File: config.mk
export PLATFORM = asap7
export DESIGN_NAME = qmca_channel_select
export DESIGN_NICKNAME = d
export VERILOG_FILES = /design/src/rtl/qmca_pkg.sv /design/src/rtl/qmca_argmax.sv /design/src/rtl/qmca_channel_select.sv
export SDC_FILE = /design/constraint.sdc
export NUM_CORES = 1
export LEC_CHECK = 0
export ABC_AREA = 1
export BUFFER_PORTS_ARGS = -buffer_cell BUFx4_ASAP7_75t_R
export CELL_PAD_IN_SITES_DETAIL_PLACEMENT = 0
export CELL_PAD_IN_SITES_GLOBAL_PLACEMENT = 1
export CORE_UTILIZATION = 23
export CORNER = BC
export CTS_CLUSTER_SIZE = 12
export DETAILED_ROUTE_END_ITERATION = 10
export GPL_TIMING_DRIVEN = 0
export PLACE_DENSITY = 0.53
export SLEW_MARGIN = 20
export SYNTH_ARGS = -nofsm -noshare
export SYNTH_HDL_FRONTEND = slang
export SYNTH_SLANG_ARGS = --single-unit
File: constraint.sdc
# times in ps, capacitances in fF
create_clock -name clk -period 560 [get_ports clk]
set_clock_uncertainty 5 [all_clocks]
set_input_delay 56 -clock clk [delete_from_list [all_inputs] [get_ports clk]]
set_output_delay 56 -clock clk [all_outputs]
set_load 10 [all_outputs]
File: src/rtl/qmca_pkg.sv
// Shared definitions for the qmca channel selector: mode encodings and lock FSM states.
package qmca_pkg;

    localparam logic [1:0] MODE_FIXED = 2'b00;
    localparam logic [1:0] MODE_AUTO  = 2'b01;
    localparam logic [1:0] MODE_LOCK  = 2'b10;

    typedef logic [0:0] lock_state_t;
    localparam lock_state_t ST_FREE   = 1'b0;
    localparam lock_state_t ST_LOCKED = 1'b1;

endpackage

File: src/rtl/qmca_argmax.sv
// Combinational argmax over NCH unsigned samples; the lowest index wins ties.
module qmca_argmax #(
    parameter  int NCH       = 4,
    parameter  int ADC_WIDTH = 14,
    localparam int CH_W      = $clog2(NCH)
) (
    input  logic [NCH*ADC_WIDTH-1:0] i_adc,
    output logic [CH_W-1:0]          o_idx,
    output logic [ADC_WIDTH-1:0]     o_val
);

    always_comb begin
        o_idx = '0;
        o_val = i_adc[0 +: ADC_WIDTH];
        // Strict '>' keeps the earlier (lower) index on equal values.
        for (int unsigned k = 1; k < NCH; k++) begin
            if (i_adc[k*ADC_WIDTH +: ADC_WIDTH] > o_val) begin
                o_idx = CH_W'(k);
                o_val = i_adc[k*ADC_WIDTH +: ADC_WIDTH];
            end
        end
    end

endmodule

File: src/rtl/qmca_channel_select.sv
// Two-stage channel selector: registered input stage, then mode mux (fixed/auto/auto-lock)
// with a lock FSM that pins the selection to a channel while a pulse is in progress.
module qmca_channel_select
    import qmca_pkg::*;
#(
    parameter  int NCH       = 4,
    parameter  int ADC_WIDTH = 14,
    parameter  int HOLD_W    = 8,
    localparam int CH_W      = $clog2(NCH)
) (
    input  logic                     clk,
    input  logic                     rst,
    input  logic [1:0]               conf_mode,
    input  logic [CH_W-1:0]          conf_channel,
    input  logic [ADC_WIDTH-1:0]     conf_threshold,
    input  logic [HOLD_W-1:0]        conf_hold,
    input  logic                     adc_valid,
    input  logic [NCH*ADC_WIDTH-1:0] adc_in,
    output logic                     sel_valid,
    output logic [CH_W-1:0]          sel_channel,
    output logic [ADC_WIDTH-1:0]     sel_adc_in,
    output logic                     sel_locked,
    output logic                     conf_error
);

    localparam logic [CH_W:0] NCH_L = (CH_W+1)'(NCH);

    logic [NCH*ADC_WIDTH-1:0] r_adc;
    logic                     r_valid;
    logic                     r_sel_valid;
    logic [CH_W-1:0]          r_sel_channel;
    logic [ADC_WIDTH-1:0]     r_sel_adc;
    logic                     r_sel_locked;
    logic                     r_conf_error;
    lock_state_t              r_state;
    logic [CH_W-1:0]          r_lock_ch;
    logic [HOLD_W-1:0]        r_cnt;

    logic [ADC_WIDTH-1:0]     w_samp [NCH];
    logic [CH_W-1:0]          w_max_idx;
    logic [ADC_WIDTH-1:0]     w_max_val;
    logic                     w_cfg_err;
    logic [CH_W-1:0]          w_ch;
    logic                     w_locked;
    lock_state_t              w_state_nxt;
    logic [CH_W-1:0]          w_lock_ch_nxt;
    logic [HOLD_W-1:0]        w_cnt_nxt;

    qmca_argmax #(
        .NCH       (NCH),
        .ADC_WIDTH (ADC_WIDTH)
    ) u_argmax (
        .i_adc (r_adc),
        .o_idx (w_max_idx),
        .o_val (w_max_val)
    );

    always_comb begin
        for (int unsigned k = 0; k < NCH; k++) begin
            w_samp[k] = r_adc[k*ADC_WIDTH +: ADC_WIDTH];
        end
    end

    assign w_cfg_err = (conf_mode == MODE_FIXED) && ({1'b0, conf_channel} >= NCH_L);

    // Any mode other than auto-lock defaults the FSM back to FREE with a cleared counter.
    always_comb begin
        w_ch          = w_max_idx;
        w_locked      = 1'b0;
        w_state_nxt   = ST_FREE;
        w_cnt_nxt     = '0;
        w_lock_ch_nxt = r_lock_ch;
        case (conf_mode)
            MODE_FIXED: w_ch = w_cfg_err ? '0 : conf_channel;
            MODE_LOCK: begin
                w_state_nxt = r_state;
                w_cnt_nxt   = r_cnt;
                if (r_valid) begin
                    if (r_state == ST_LOCKED && r_cnt != '0) begin
                        w_ch      = r_lock_ch;
                        w_locked  = 1'b1;
                        w_cnt_nxt = r_cnt - HOLD_W'(1);
                    end else if (r_state == ST_LOCKED && w_samp[r_lock_ch] >= conf_threshold) begin
                        w_ch     = r_lock_ch;
                        w_locked = 1'b1;
                    end else if (w_max_val >= conf_threshold) begin
                        // Release (if locked) and re-evaluate the same sample as FREE.
                        w_locked      = 1'b1;
                        w_state_nxt   = ST_LOCKED;
                        w_lock_ch_nxt = w_max_idx;
                        w_cnt_nxt     = conf_hold;
                    end else begin
                        w_state_nxt = ST_FREE;
                    end
                end
            end
            default: ;
        endcase
    end

    always_ff @(posedge clk or posedge rst) begin
        if (rst) begin
            r_adc         <= '0;
            r_valid       <= 1'b0;
            r_sel_valid   <= 1'b0;
            r_sel_channel <= '0;
            r_sel_adc     <= '0;
            r_sel_locked  <= 1'b0;
            r_conf_error  <= 1'b0;
            r_state       <= ST_FREE;
            r_lock_ch     <= '0;
            r_cnt         <= '0;
        end else begin
            r_adc        <= adc_in;
            r_valid      <= adc_valid;
            r_sel_valid  <= r_valid;
            r_conf_error <= w_cfg_err;
            r_state      <= w_state_nxt;
            r_lock_ch    <= w_lock_ch_nxt;
            r_cnt        <= w_cnt_nxt;
            if (r_valid) begin
                r_sel_channel <= w_ch;
                r_sel_adc     <= w_samp[w_ch];
                r_sel_locked  <= w_locked;
            end
        end
    end

    assign sel_valid   = r_sel_valid;
    assign sel_channel = r_sel_channel;
    assign sel_adc_in  = r_sel_adc;
    assign sel_locked  = r_sel_locked;
    assign conf_error  = r_conf_error;

endmodule

# [Word-level counts from Yosys, hierarchy flattened]
# Index checks and enable logic that the tools add are counted.
[classes] n_mux=29 n_bitwise=4 n_eq_ne=6 n_lt_le_gt_ge=7 n_addsub=1 n_reduce_logical=7
[op_table] operator="$mux W14" n=7
[op_table] operator="$bmux W14 S2" n=2
[op_table] operator="$gt A14 B14 Y1" n=3
[op_table] operator="$mux W8" n=5
[op_table] operator="$ge A14 B14 Y1" n=2
[op_table] operator="$mux W2" n=5
[op_table] operator="$mux W1" n=9
[op_table] operator="$reduce_bool A8 Y1" n=1
[op_table] operator="$sub A8 B1 Y8 const B" n=1
[op_table] operator="$ge A3 B3 Y1 const B" n=2
[op_table] operator="$ne A2 B2 Y1 const B" n=3
[op_table] operator="$ne A3 B3 Y1 const B" n=2
[op_table] operator="$not A2 Y3" n=2
[op_table] operator="$reduce_and A3 Y1" n=2
[op_table] operator="$reduce_and A5 Y1" n=1
[op_table] operator="$pmux W2 S2" n=1
[op_table] operator="$eq A2 B2 Y1 const B" n=1
[op_table] operator="$logic_and A1 B1 Y1" n=2
[op_table] operator="$logic_not A2 Y1" n=1
[op_table] operator="$not A1 Y1" n=2
[totals] ff_bits=86 elab_cells=63 input_bits=85 output_inout_bits=19

# [Logic depth before layout (Yosys ltp)]
# Gate-level depths: netlist of run 1.
[logic_depth] ltp_word=14 depth_mapped=40 ltp_nobuf=36

# [Cells and area by module]
# From an unflattened synthesis of run 1, not the netlist that was laid out.
[hier_totals] cells_unflattened=1248 area_unflattened_um2=142.286
[modules_own_cells] mod="qmca_channel_select" seq_area_each_um2=32.601 area_each_um2=83.500 cells_per_inst=655 instances=1
[modules_own_cells] mod="qmca_argmax" seq_area_each_um2=0.000 area_each_um2=58.787 cells_per_inst=593 instances=1

# [Least setup slack after synthesis of run 1]
# OpenSTA, ideal clock, no wires.
[synth_timing] path_type="reg2reg" start="register r_adc[4]" end="register r_cnt[0]" required_time_ps=539.9 arrival_ps=601.5 n_path_buf=3 period_less_slack_ps=621.6 setup_ps=15.1 path_stages_with_launch=38 setup_slack_ps=-61.6 path_cell_list="DFFASRHQNx1 -> XNOR2x2 -> NAND2x2 -> NOR2x1 -> NAND2x1 -> NOR2x2 -> AOI21x1 -> BUFx6f -> NAND2x1 -> AOI21x1 -> NOR2x1 -> NAND2x2 -> INVx2 -> NAND3x1 -> NOR2x2 -> AOI21x1 -> BUFx4f -> NAND2x1 -> [2 not listed] -> NAND2x1 -> NOR2x1 -> NAND2x1 -> NOR2x2 -> INVx1 -> OAI21x1 -> BUFx4f -> NAND2x1 -> AOI21x1 -> NOR2x1 -> NAND2x1 -> NOR2x1 -> NOR2x1 -> AOI21x1 -> OAI21x1 -> AOI21x1 -> NAND2x1 -> NAND2x1"
[synth_between] elab_chain_cells=9 elab_cells_between_ends=15 cone_classes="order compare: 5; eq/ne: 2; mux: 6; reduce/logical: 2"
[synth_rtl] element="start, declared" line="qmca_channel_select.sv:28" source="logic [NCH*ADC_WIDTH-1:0] r_adc;"
[synth_rtl] element="start signal, assigned" line="qmca_channel_select.sv:114" source="r_adc <= adc_in;"
[synth_rtl] element="$gt A14 B14 Y1" line="qmca_argmax.sv:17" source="if (i_adc[k*ADC_WIDTH +: ADC_WIDTH] > o_val) begin"
[synth_rtl] element="$mux W14" line="qmca_argmax.sv:17"
[synth_rtl] element="$gt A14 B14 Y1" line="qmca_argmax.sv:17"
[synth_rtl] element="$mux W14" line="qmca_argmax.sv:17"
[synth_rtl] element="$gt A14 B14 Y1" line="qmca_argmax.sv:17"
[synth_rtl] element="$mux W14" line="qmca_argmax.sv:17"
[synth_rtl] element="$ge A14 B14 Y1" line="qmca_channel_select.sv:86" source="end else if (w_max_val >= conf_threshold) begin"
[synth_rtl] element="$ne A3 B3 Y1 (no source line)"
[synth_rtl] element="$reduce_and A3 Y1 (no source line) *"
[synth_rtl] element="end signal, assigned" line="qmca_channel_select.sv:120" source="r_cnt <= w_cnt_nxt;"
[synth_rtl] element="end, declared" line="qmca_channel_select.sv:37" source="logic [HOLD_W-1:0] r_cnt;"
# Every way passes the cells marked *; elsewhere a longest branch is shown, timed or not. The select of a mux whose other input is x is not followed.
# A chain may end at the register's enable or synchronous reset.

# [Worst setup path in the final report of run 1]
[layout_timing] start="register r_adc[18]" end="register r_lock_ch[1]"
[layout_between] elab_chain_cells=8 elab_cells_between_ends=16 cone_classes="order compare: 5; mux: 8; bitwise: 1; reduce/logical: 2"
[layout_rtl] element="$gt A14 B14 Y1" line="qmca_argmax.sv:17"
[layout_rtl] element="$mux W14" line="qmca_argmax.sv:17"
[layout_rtl] element="$gt A14 B14 Y1" line="qmca_argmax.sv:17"
[layout_rtl] element="$mux W14" line="qmca_argmax.sv:17"
[layout_rtl] element="$gt A14 B14 Y1" line="qmca_argmax.sv:17"
[layout_rtl] element="$mux W14" line="qmca_argmax.sv:17"
[layout_rtl] element="$ge A14 B14 Y1" line="qmca_channel_select.sv:86"
[layout_rtl] element="$reduce_and A5 Y1 (no source line)"
[layout_rtl] element="end signal, assigned" line="qmca_channel_select.sv:119" source="r_lock_ch <= w_lock_ch_nxt;"
[layout_rtl] element="end, declared" line="qmca_channel_select.sv:36" source="logic [CH_W-1:0] r_lock_ch;"
# Several ways; a longest one is shown, not always the timed one. The select of a mux whose other input is x is not followed.

==> results of run 1 <==
[per-stage QoR]
stage	instances	worst slack, ps	area (sq um)	utilization [%]
floorplan	1210	-57.1	133	-
global placement	1486	-137	149	26.8
detailed placement	1488	-139	149	27.0
CTS	1576	-98.4	162	29.2
global route	1605	-124	166	29.9
finish	1605	-95.2	166	29.9
[worst max-delay path, delay by kind of cell (launching register included)]
family                    cells  cell delay [ps]
and+or+nand+nor              22              266
xor gates and xnor gates      2               60
buffers and inverters         6              112
AOI/OAI and AO/OA             8              131
DFF                           1               51
[cells in the mapped netlist (4+ instances only)]
cell / n / area, sq um
BUFx2: 32 / 2.33
NAND2x2: 12 / 1.75
AND2x2: 12 / 1.05
OAI21x1: 90 / 10.5
AO32x1: 8 / 0.933
INVx2: 4 / 0.233
OA211x2: 8 / 0.933
INVx1: 164 / 7.17
BUFx3: 16 / 1.40
AOI21x1: 136 / 15.9
OA21x2: 28 / 2.86
NOR2x2: 5 / 0.729
NOR2x1: 144 / 12.6
BUFx6f: 4 / 0.583
BUFx4f: 6 / 0.700
AO21x1: 40 / 3.50
OR3x1: 5 / 0.437
NAND3x1: 10 / 1.60
XNOR2x2: 9 / 1.44
XNOR2x1: 5 / 0.875
AND3x1: 11 / 0.962
XOR2x2: 13 / 2.08
NOR3x1: 8 / 1.28
OAI22x1: 8 / 1.17
DFFASRHQNx1: 86 / 32.6
NAND2x1: 249 / 21.8
OR2x2: 4 / 0.350
[power breakdown]
part	internal [mW]	switching (mW)	total [mW]
clock network	0.0894	0.100	0.189
logic	0.351	0.491	0.842
registers	0.217	0.0225	0.239
[timing repair]
action,CTS,global route
setup endpoints to repair,28,28
resized for setup,67,36
gates cloned,10,2
endpoints found under the hold margin,7,0
hold buffers,7,0
setup buffers,55,27
pin swaps,50,61
[registers in the layout, indices dropped and copies added (netlist names)]
register and flops:
r_adc 56, sel_adc_in 14, r_cnt 8, r_lock_ch 2, sel_channel 2, r_state 1
r_valid 1, sel_locked 1, sel_valid 1
[area by class of cell]
type                    instances  share of cell area, %
repair buffers                205                   12.7
well taps                     174                   3.06
tie cells                      87                   2.29
clock buffers                  10                   1.05
flip-flops and latches         86                   19.7
plain buffers                  58                   4.10
inverters                     168                   4.58
clock inverters                 6                  0.624
multi-input cells             811                   52.0
[final timing paths]
| kind | slack [ps] | to | cells after the start |
|---|---|---|---|
| max | -95 | r_lock_ch[1]$_DFFE_PP0P_ | 38 |
| min | 8 | r_adc[55]$_DFF_PP0_ | 1 |
| max reg2reg | -95 | r_lock_ch[1]$_DFFE_PP0P_ | 38 |
| min reg2reg | 34 | sel_channel[1]$_DFFE_PP0P_ | 1 |
| max in group asynchronous | 465 | r_adc[15]$_DFF_PP0_ | 3 |
| min in group asynchronous | 17 | r_adc[39]$_DFF_PP0_ | 2 |
[per-layer routing]
| metal | wire length [um] | GRT usage [%] | vias up |
|---|---|---|---|
| M1 | - | - | 4054 |
| M2 | 1600 | 16.5 | 5623 |
| M3 | 1830 | 14.0 | 293 |
| M4 | 154 | 1.62 | 74 |
| M5 | 83 | 1.53 | 0 |
| M6 | 0 | 0 | 0 |
| M7 | 0 | 0 | - |
[kinds of logic after synthesis]
family          count (synthesis)  synth area share [%]
simple gates                  461                  33.2
flops                          86                  25.4
compound gates                321                  28.1
xor+xnor                       27                  3.42
fa+ha+maj                       2                 0.204
other cells                     2                0.0680
buf+inv                       226                  9.66
==> results.toml, run 1 <==
[critical_path]
cp_slowest_stage_delay_ps = 51
crit_path_end_kind = "flip-flop"
cp-startpoint = "r_adc[18]$_DFF_PP0_"
cp.required_ps = 586
cp.arrival_ps = 682
cpMaxStageDelayCell = "DFFASRHQNx1"
critPathLaunchType = "flip-flop"
cp_max_fo = 10
crit_type = "flip-flop to flip-flop"
worstReg2RegStart = "r_adc[18]$_DFF_PP0_"

[cells_and_area]
final.fill_count = 2802
regArea_sq_um = 32.6
area_growth_syn_to_layout_pct = 29.0
drive_gt1_share_pct = 30.3
final_cell_mix = "212 x NAND2x1, 154 x INVx1, 136 x NOR2x1, 136 x AOI21x1, 102 x BUFx4"
nNetsFinal = 1511
diodes = 0
multiInputGateArea_sq_um = 86.2
final_common_cell = "NAND2x1"

[floorplan]
die-height_um = 25.6
boundaryPins = 104
core_area_sq_um = 554
die_area_sq_um = 658
rows = 87
die_x_um = 25.6
initial_core_util_pct = 23.2

[hold_path]
hp-class = "input pin to flip-flop"
hp-start = "adc_in[55]"

[sta]
slew_headroom_pct = 72.6
rsz0062_at_grt = "yes"
min_period_ps = 655
tns_ps = -2447
finalSetupViolations = 28
fmax_mhz = 1530
slew_violations = 0
finalCritPeriodShare_pct = 117
fin_hold_ws_ps = 7.63
worst_pin_slew_ps = 87.8
finalWorstSetupSlack_ps = -95.2
finalHoldViolCount = 0

[placed_design]
gp_congestion = 0.563
io_buffers = 102
hpwl_mm = 2.93

[clock_tree]
cts-root-buf = "BUFx8"
cts_buffers = 9
cts_tree = "done"
cts_sinks = 86
clk_latency_ps = 46
clock_path_buffers = 2
clk_pin_slew_ps = 16
h-tree-depth = 3

[grt]
gr-total-overflow = 0
grt_pass1_wl_mm = 5.42
grt_max_degree = 44
grt_pass1_vias = 9247
track_usage_pct = 6.93

[routing]
route.detailed.drc = 0
vias_per_cell = 6.26
ant_nets = 0
via_count = 10044
wl_mm = 3.67
initialDrtViolationCount = 164
dr.pass1.iters = 3
wire_per_inst_um = 2.28

[pwr]
vdd_ir_drop_max_v = 0.00180
cellLeakagePower_nw = 95.0
p_per_area_mw_per_mm2 = 7660
design_power_total_mw = 1.27

[logic_synthesis]
avgSynthCellArea_sq_um = 0.114
synth.distinct_cells = 33
syn_area_sq_um = 129
ys_seq_area_share_pct = 25.4
async_flop_share_pct = 100
ys_warn_count = 1
synthFlopType = "DFFASRHQNx1"
postSynthCellCount = 1125
synth_seq_cells = 86

[status]
violations = "setup timing"
outcome = "complete, but fails checks"

[flow_run]
max_cap_violations = 0
Note: power is estimated with default switching activity, not from simulation.
==> inputs of run 2 (changes only) <==
- PLACE_DENSITY: 0.53 -> unset
- PLACE_DENSITY_LB_ADDON: unset -> 0.1
==> run 2 against run 1 <==
Effect of this change:
- setup slack better by 4.8 ps
- critical path depth unchanged
- utilization down 0.91 points
- worst hold slack worse by 0.93 ps
- routed wire length up 2.9%
- the flow still finishes with violations (setup timing)
- non-clock buffer count down 30
- via count down 2.5%
- clock power down 4%
- final cell count down 1.9%
- global-route usage up 0.14 points
- sequential cell count unchanged
- die area unchanged
==> results.toml, run 2 (synthesis gave the netlist of run 1 again) <==
[cells_and_area]
drive_gt1_share_pct = 26.8
nNetsFinal = 1481
instances_no_fill = 1575
final_cell_mix = "230 x NAND2x1, 156 x INVx1, 143 x NOR2x1"
final_util_pct = 29.0
diodes = 0
final.fill_count = 2836
area_growth_syn_to_layout_pct = 25.1
regMostFlops = "r_adc"
final_common_cell = "NAND2x1"
largest_register_ffs = 56

[critical_path]
cp.required_ps = 586
cp-endpoint = "sel_adc_in[11]$_DFFE_PP0P_"
crit_type = "flip-flop to flip-flop"
cp-startpoint = "r_adc[23]$_DFF_PP0_"
rrSetupSlack_ps = -90
worstReg2RegStart = "r_adc[23]$_DFF_PP0_"
reg2regPathDepth = 38
crit_path_end_kind = "flip-flop"
cp_slowest_stage_delay_ps = 57
cp.arrival_ps = 677
cp_max_fo = 10
worstReg2RegEnd = "sel_adc_in[11]$_DFFE_PP0P_"
cpMaxStageDelayCell = "DFFASRHQNx1"
critPathLaunchType = "flip-flop"

[status]
violations = "setup timing"
outcome = "complete, but fails checks"

[floorplan]
core_area_sq_um = 554
rows = 87
die_area_sq_um = 658
boundaryPins = 104
die_x_um = 25.6
initial_core_util_pct = 23.2
die-height_um = 25.6

[clock_tree]
clk_latency_ps = 47
cts-root-buf = "BUFx8"
cts_tree = "done"
cts_sinks = 86
h-tree-depth = 3
clock_path_buffers = 2
cts_buffers = 9
clk_pin_slew_ps = 16

[grt]
grt_pass1_wl_mm = 5.49
grt_max_degree = 43
track_usage_pct = 7.07
gr-total-overflow = 0
grt_pass1_vias = 9078

[routing]
wl_m3_mm = 1.79
wire_per_inst_um = 2.40
dr.pass1.iters = 4
wl_mm = 3.77
m4_wirelength_um = 135
via_count = 9792
ant_nets = 0
route.detailed.drc = 0
vias_per_cell = 6.22
initialDrtViolationCount = 108
wl_m2_mm = 1.75

[sta]
finalWorstSetupSlack_ps = -90.4
worst_pin_slew_ps = 85.5
fmax_mhz = 1540
finalCritPeriodShare_pct = 116
min_period_ps = 650
slew_violations = 0
finalSetupViolations = 28
rsz0062_at_grt = "yes"
slew_headroom_pct = 73.3
finalHoldViolCount = 0

[placed_design]
dp.cells = 1488
pre_cts_ws_ps = -143
io_buffers = 102
hpwl_mm = 3.09
gp_congestion = 0.551

[flow_run]
max_cap_violations = 0

[hold_path]
hp-class = "input pin to flip-flop"

[pwr]
cellLeakagePower_nw = 89.9
vdd_ir_drop_max_v = 0.00145
p_per_area_mw_per_mm2 = 7650
run 2: cell count changes in the layout (fill, tap and decap cells not counted), sizes merged:
cell	change
CKINVDC	-1
INV	+1
BUF	-30
run 2: final cells by class:
cell class              instances  area [sq um]  share of cell area [%]
multi-input cells             811          84.8                    52.7
flip-flops and latches         86          32.6                    20.3
repair buffers                175          18.0                    11.2
inverters                     168          7.54                    4.69
plain buffers                  58          6.71                    4.17
well taps                     174          5.07                    3.15
tie cells                      87          3.81                    2.37
clock buffers                  10          1.65                    1.02
clock inverters                 6         0.744                   0.462
run 2: repair_timing:
action / 4_1_cts / 5_1_grt
resized for setup: 38 / 19
setup endpoints to repair: 28 / 28
setup buffers: 54 / 10
hold buffers: 0 / 0
pin swaps: 50 / 7
cloned: 4 / 3
run 2: where the power goes:
part | internal [mW] | total, mW | leakage, nW | switching (mW)
combinational | 0.327 | 0.810 | 78.1 | 0.483
clock | 0.0820 | 0.182 | 1.82 | 0.0998
sequential | 0.217 | 0.240 | 10.1 | 0.0229
run 2: worst max-delay path: cells and delay by family (launching register included):
kind | cells | cell delay, ps
flops | 1 | 57
simple gates | 17 | 212
buf+inv | 10 | 165
compound gates | 10 | 142
xor+xnor | 1 | 22
run 2: worst min path at each step:
stage                          startpoint                          to  cells after the start
2_1_floorplan      sel_locked$_DFFE_PP0P_      sel_locked$_DFFE_PP0P_                      1
3_3_place_gp   sel_channel[1]$_DFFE_PP0P_  sel_channel[1]$_DFFE_PP0P_                      1
3_5_place_dp   sel_channel[1]$_DFFE_PP0P_  sel_channel[1]$_DFFE_PP0P_                      1
4_1_cts                        adc_in[40]         r_adc[40]$_DFF_PP0_                      1
5_1_grt                        adc_in[20]         r_adc[20]$_DFF_PP0_                      1
6_report                       adc_in[20]         r_adc[20]$_DFF_PP0_                      1
run 2: stage by stage:
| step | cell area [sq um] | power [mW] | hold WS, ps | setup TNS (ps) |
|---|---|---|---|---|
| CTS | 159 | 1.23 | 2.34 | -2455 |
| detailed placement | 149 | 1.00 | 34.4 | -3513 |
| global route | 161 | 1.29 | 1.20 | -3286 |
| floorplan | 133 | 0.865 | 32.4 | -1199 |
| finish | 161 | 1.23 | 6.69 | -2298 |
| global placement | 149 | 1.00 | 34.1 | -3517 |
run 2: layer usage:
layer  part of all wire, %  up-vias  track usage, %
M1                       -     3990               -
M2                      46     5464            17.7
M6                   0.053        0               0
M5                     2.4        2            1.62
M4                     3.6       83            1.55
M7                       0        -               0
M3                      47      253            13.6
==> inputs of run 3 (changes only) <==
- PLACE_DENSITY: unset -> 0.52
- PLACE_DENSITY_LB_ADDON: 0.1 -> unset
- SKIP_LAST_GASP: unset -> 1
==> run 3 against run 2 <==
Effect of this change:
- the run still ends with setup timing unresolved
- fmax down 1.2%
- via count grew 3.4%
- combinational power up 6.3%
- critical path type unchanged
- sequential power barely moved
- sequential share of layout area decreased by 0.92 points
- global-route usage hardly changed
- sequential cell count stayed put
- first-iteration DRC count is 25% higher
==> results.toml, run 3 (synthesis gave the netlist of run 1 again) <==
[critical_path]
worstReg2RegStart = "r_adc[23]$_DFF_PP0_"
path_common_cell = "NAND2x1"
cp.required_ps = 587
cp.arrival_ps = 686
cp_slowest_stage_delay_ps = 55
crit_type = "flip-flop to flip-flop"
critPathLaunchType = "flip-flop"
cp-startpoint = "r_adc[23]$_DFF_PP0_"
crit_path_end_kind = "flip-flop"
cpMaxStageDelayCell = "DFFASRHQNx1"
cp_max_fo = 7

[cells_and_area]
largest_register_ffs = 56
final_common_cell = "NAND2x1"
nNetsFinal = 1537
area_growth_syn_to_layout_pct = 31.0
diodes = 0
regMostFlops = "r_adc"
final_cell_mix = "220 x NAND2x1, 152 x INVx1, 139 x NOR2x1"
drive_gt1_share_pct = 30.9
instances_no_fill = 1631
finish.instance_area_sq_um = 169

[routing]
initialDrtViolationCount = 135
wl_mm = 3.74
wire_per_inst_um = 2.29
dr.pass1.iters = 4
ant_nets = 0
route.detailed.drc = 0
vias_per_cell = 6.21
via_count = 10121

[sta]
fmax_mhz = 1520
rsz0062_at_grt = "yes"
finalCritPeriodShare_pct = 118
finalWorstSetupSlack_ps = -98.6
tns_ps = -2379
slew_violations = 0
finalHoldViolCount = 0
finalSetupViolations = 28
worst_pin_slew_ps = 86.0
slew_headroom_pct = 73.1
min_period_ps = 659

[grt]
grt_pass1_wl_mm = 5.52
gr-total-overflow = 0
grt_max_degree = 44
grt_pass1_vias = 9355
track_usage_pct = 7.11

[clock_tree]
cts_buffers = 9
h-tree-depth = 3
clk_pin_slew_ps = 15
cts_tree = "done"
clock_path_buffers = 2
cts-root-buf = "BUFx8"
cts_sinks = 86
clk_latency_ps = 46

[hold_path]
hp-class = "input pin to flip-flop"
hp-start = "adc_in[7]"

[placed_design]
dpl_cell_area_sq_um = 149
hpwl_mm = 2.94
io_buffers = 102
gp_congestion = 0.553
dp.cells = 1488

[pwr]
p_per_area_mw_per_mm2 = 7730
vdd_ir_drop_max_v = 0.00221
cellLeakagePower_nw = 97.8

[floorplan]
rows = 87
initial_core_util_pct = 23.2
core_area_sq_um = 554
boundaryPins = 104
die-height_um = 25.6
die_area_sq_um = 658
die_x_um = 25.6

[flow_run]
max_cap_violations = 0

[status]
violations = "setup timing"
outcome = "complete, but fails checks"
-- run 3: through the flow --
stage          power, mW  hold WS (ps)  setup slack [ps]  util [%]
2_1_floorplan      0.865          32.4             -57.1         -
3_3_place_gp       0.993          34.2              -144      26.8
3_5_place_dp       0.995          34.4              -144      27.0
4_1_cts             1.30          2.96             -98.6      30.0
5_1_grt             1.36          3.11              -125      30.4
6_report            1.30          7.70             -98.6      30.4
-- run 3: layout make-up --
| class | instances | area, sq um |
|---|---|---|
| clock inverter | 5 | 0.656 |
| inverter | 168 | 7.63 |
| buffer | 57 | 6.63 |
| fill | 2759 | 386 |
| tie | 87 | 3.81 |
| clock buffer | 11 | 2.04 |
| multi-input combinational | 811 | 85.6 |
| sequential | 86 | 32.6 |
| tap | 174 | 5.07 |
| timing repair buffer | 232 | 24.5 |
-- run 3: critical path: cells and delay by family, from the launching register on --
family | cells | cell delay, ps
AND/OR/NAND/NOR | 24 | 310
AO/OA/AOI/OAI | 8 | 125
flip-flops | 1 | 55
buffers and inverters | 7 | 109
XOR/XNOR | 1 | 22
-- run 3: final timing paths --
check	depth (start not counted)	slack (ps)	to
setup / recovery	40	-99	r_lock_ch[1]$_DFFE_PP0P_
hold / removal	1	8	r_adc[7]$_DFF_PP0_
setup reg to reg	40	-99	r_lock_ch[1]$_DFFE_PP0P_
hold reg to reg	1	34	sel_channel[1]$_DFFE_PP0P_
max in group asynchronous	3	477	r_adc[46]$_DFF_PP0_
min in group asynchronous	2	14	r_adc[40]$_DFF_PP0_
-- run 3: timing repair --
action | CTS | global route
gates resized for setup | 99 | 19
setup buffers | 95 | 21
gates cloned | 14 | 0
pin swaps | 60 | 29
setup endpoints to repair | 28 | 28
hold buffers | 0 | 0
-- run 3: metal layers --
metal | part of all wire, % | track usage, % | vias to the layer above | wire, um
M6 | 0 | 0 | 0 | 0
M1 | - | - | 4102 | -
M4 | 4.5 | 1.44 | 81 | 170
M2 | 43 | 16.7 | 5598 | 1620
M3 | 50 | 14.6 | 340 | 1860
M7 | 0 | 0 | - | 0
M5 | 2.5 | 1.76 | 0 | 92
-- run 3: where the power goes --
group,leakage [nW],switching (mW),internal [mW]
logic,85.6,0.493,0.369
clock network,2.17,0.0979,0.103
registers,10.1,0.0231,0.217
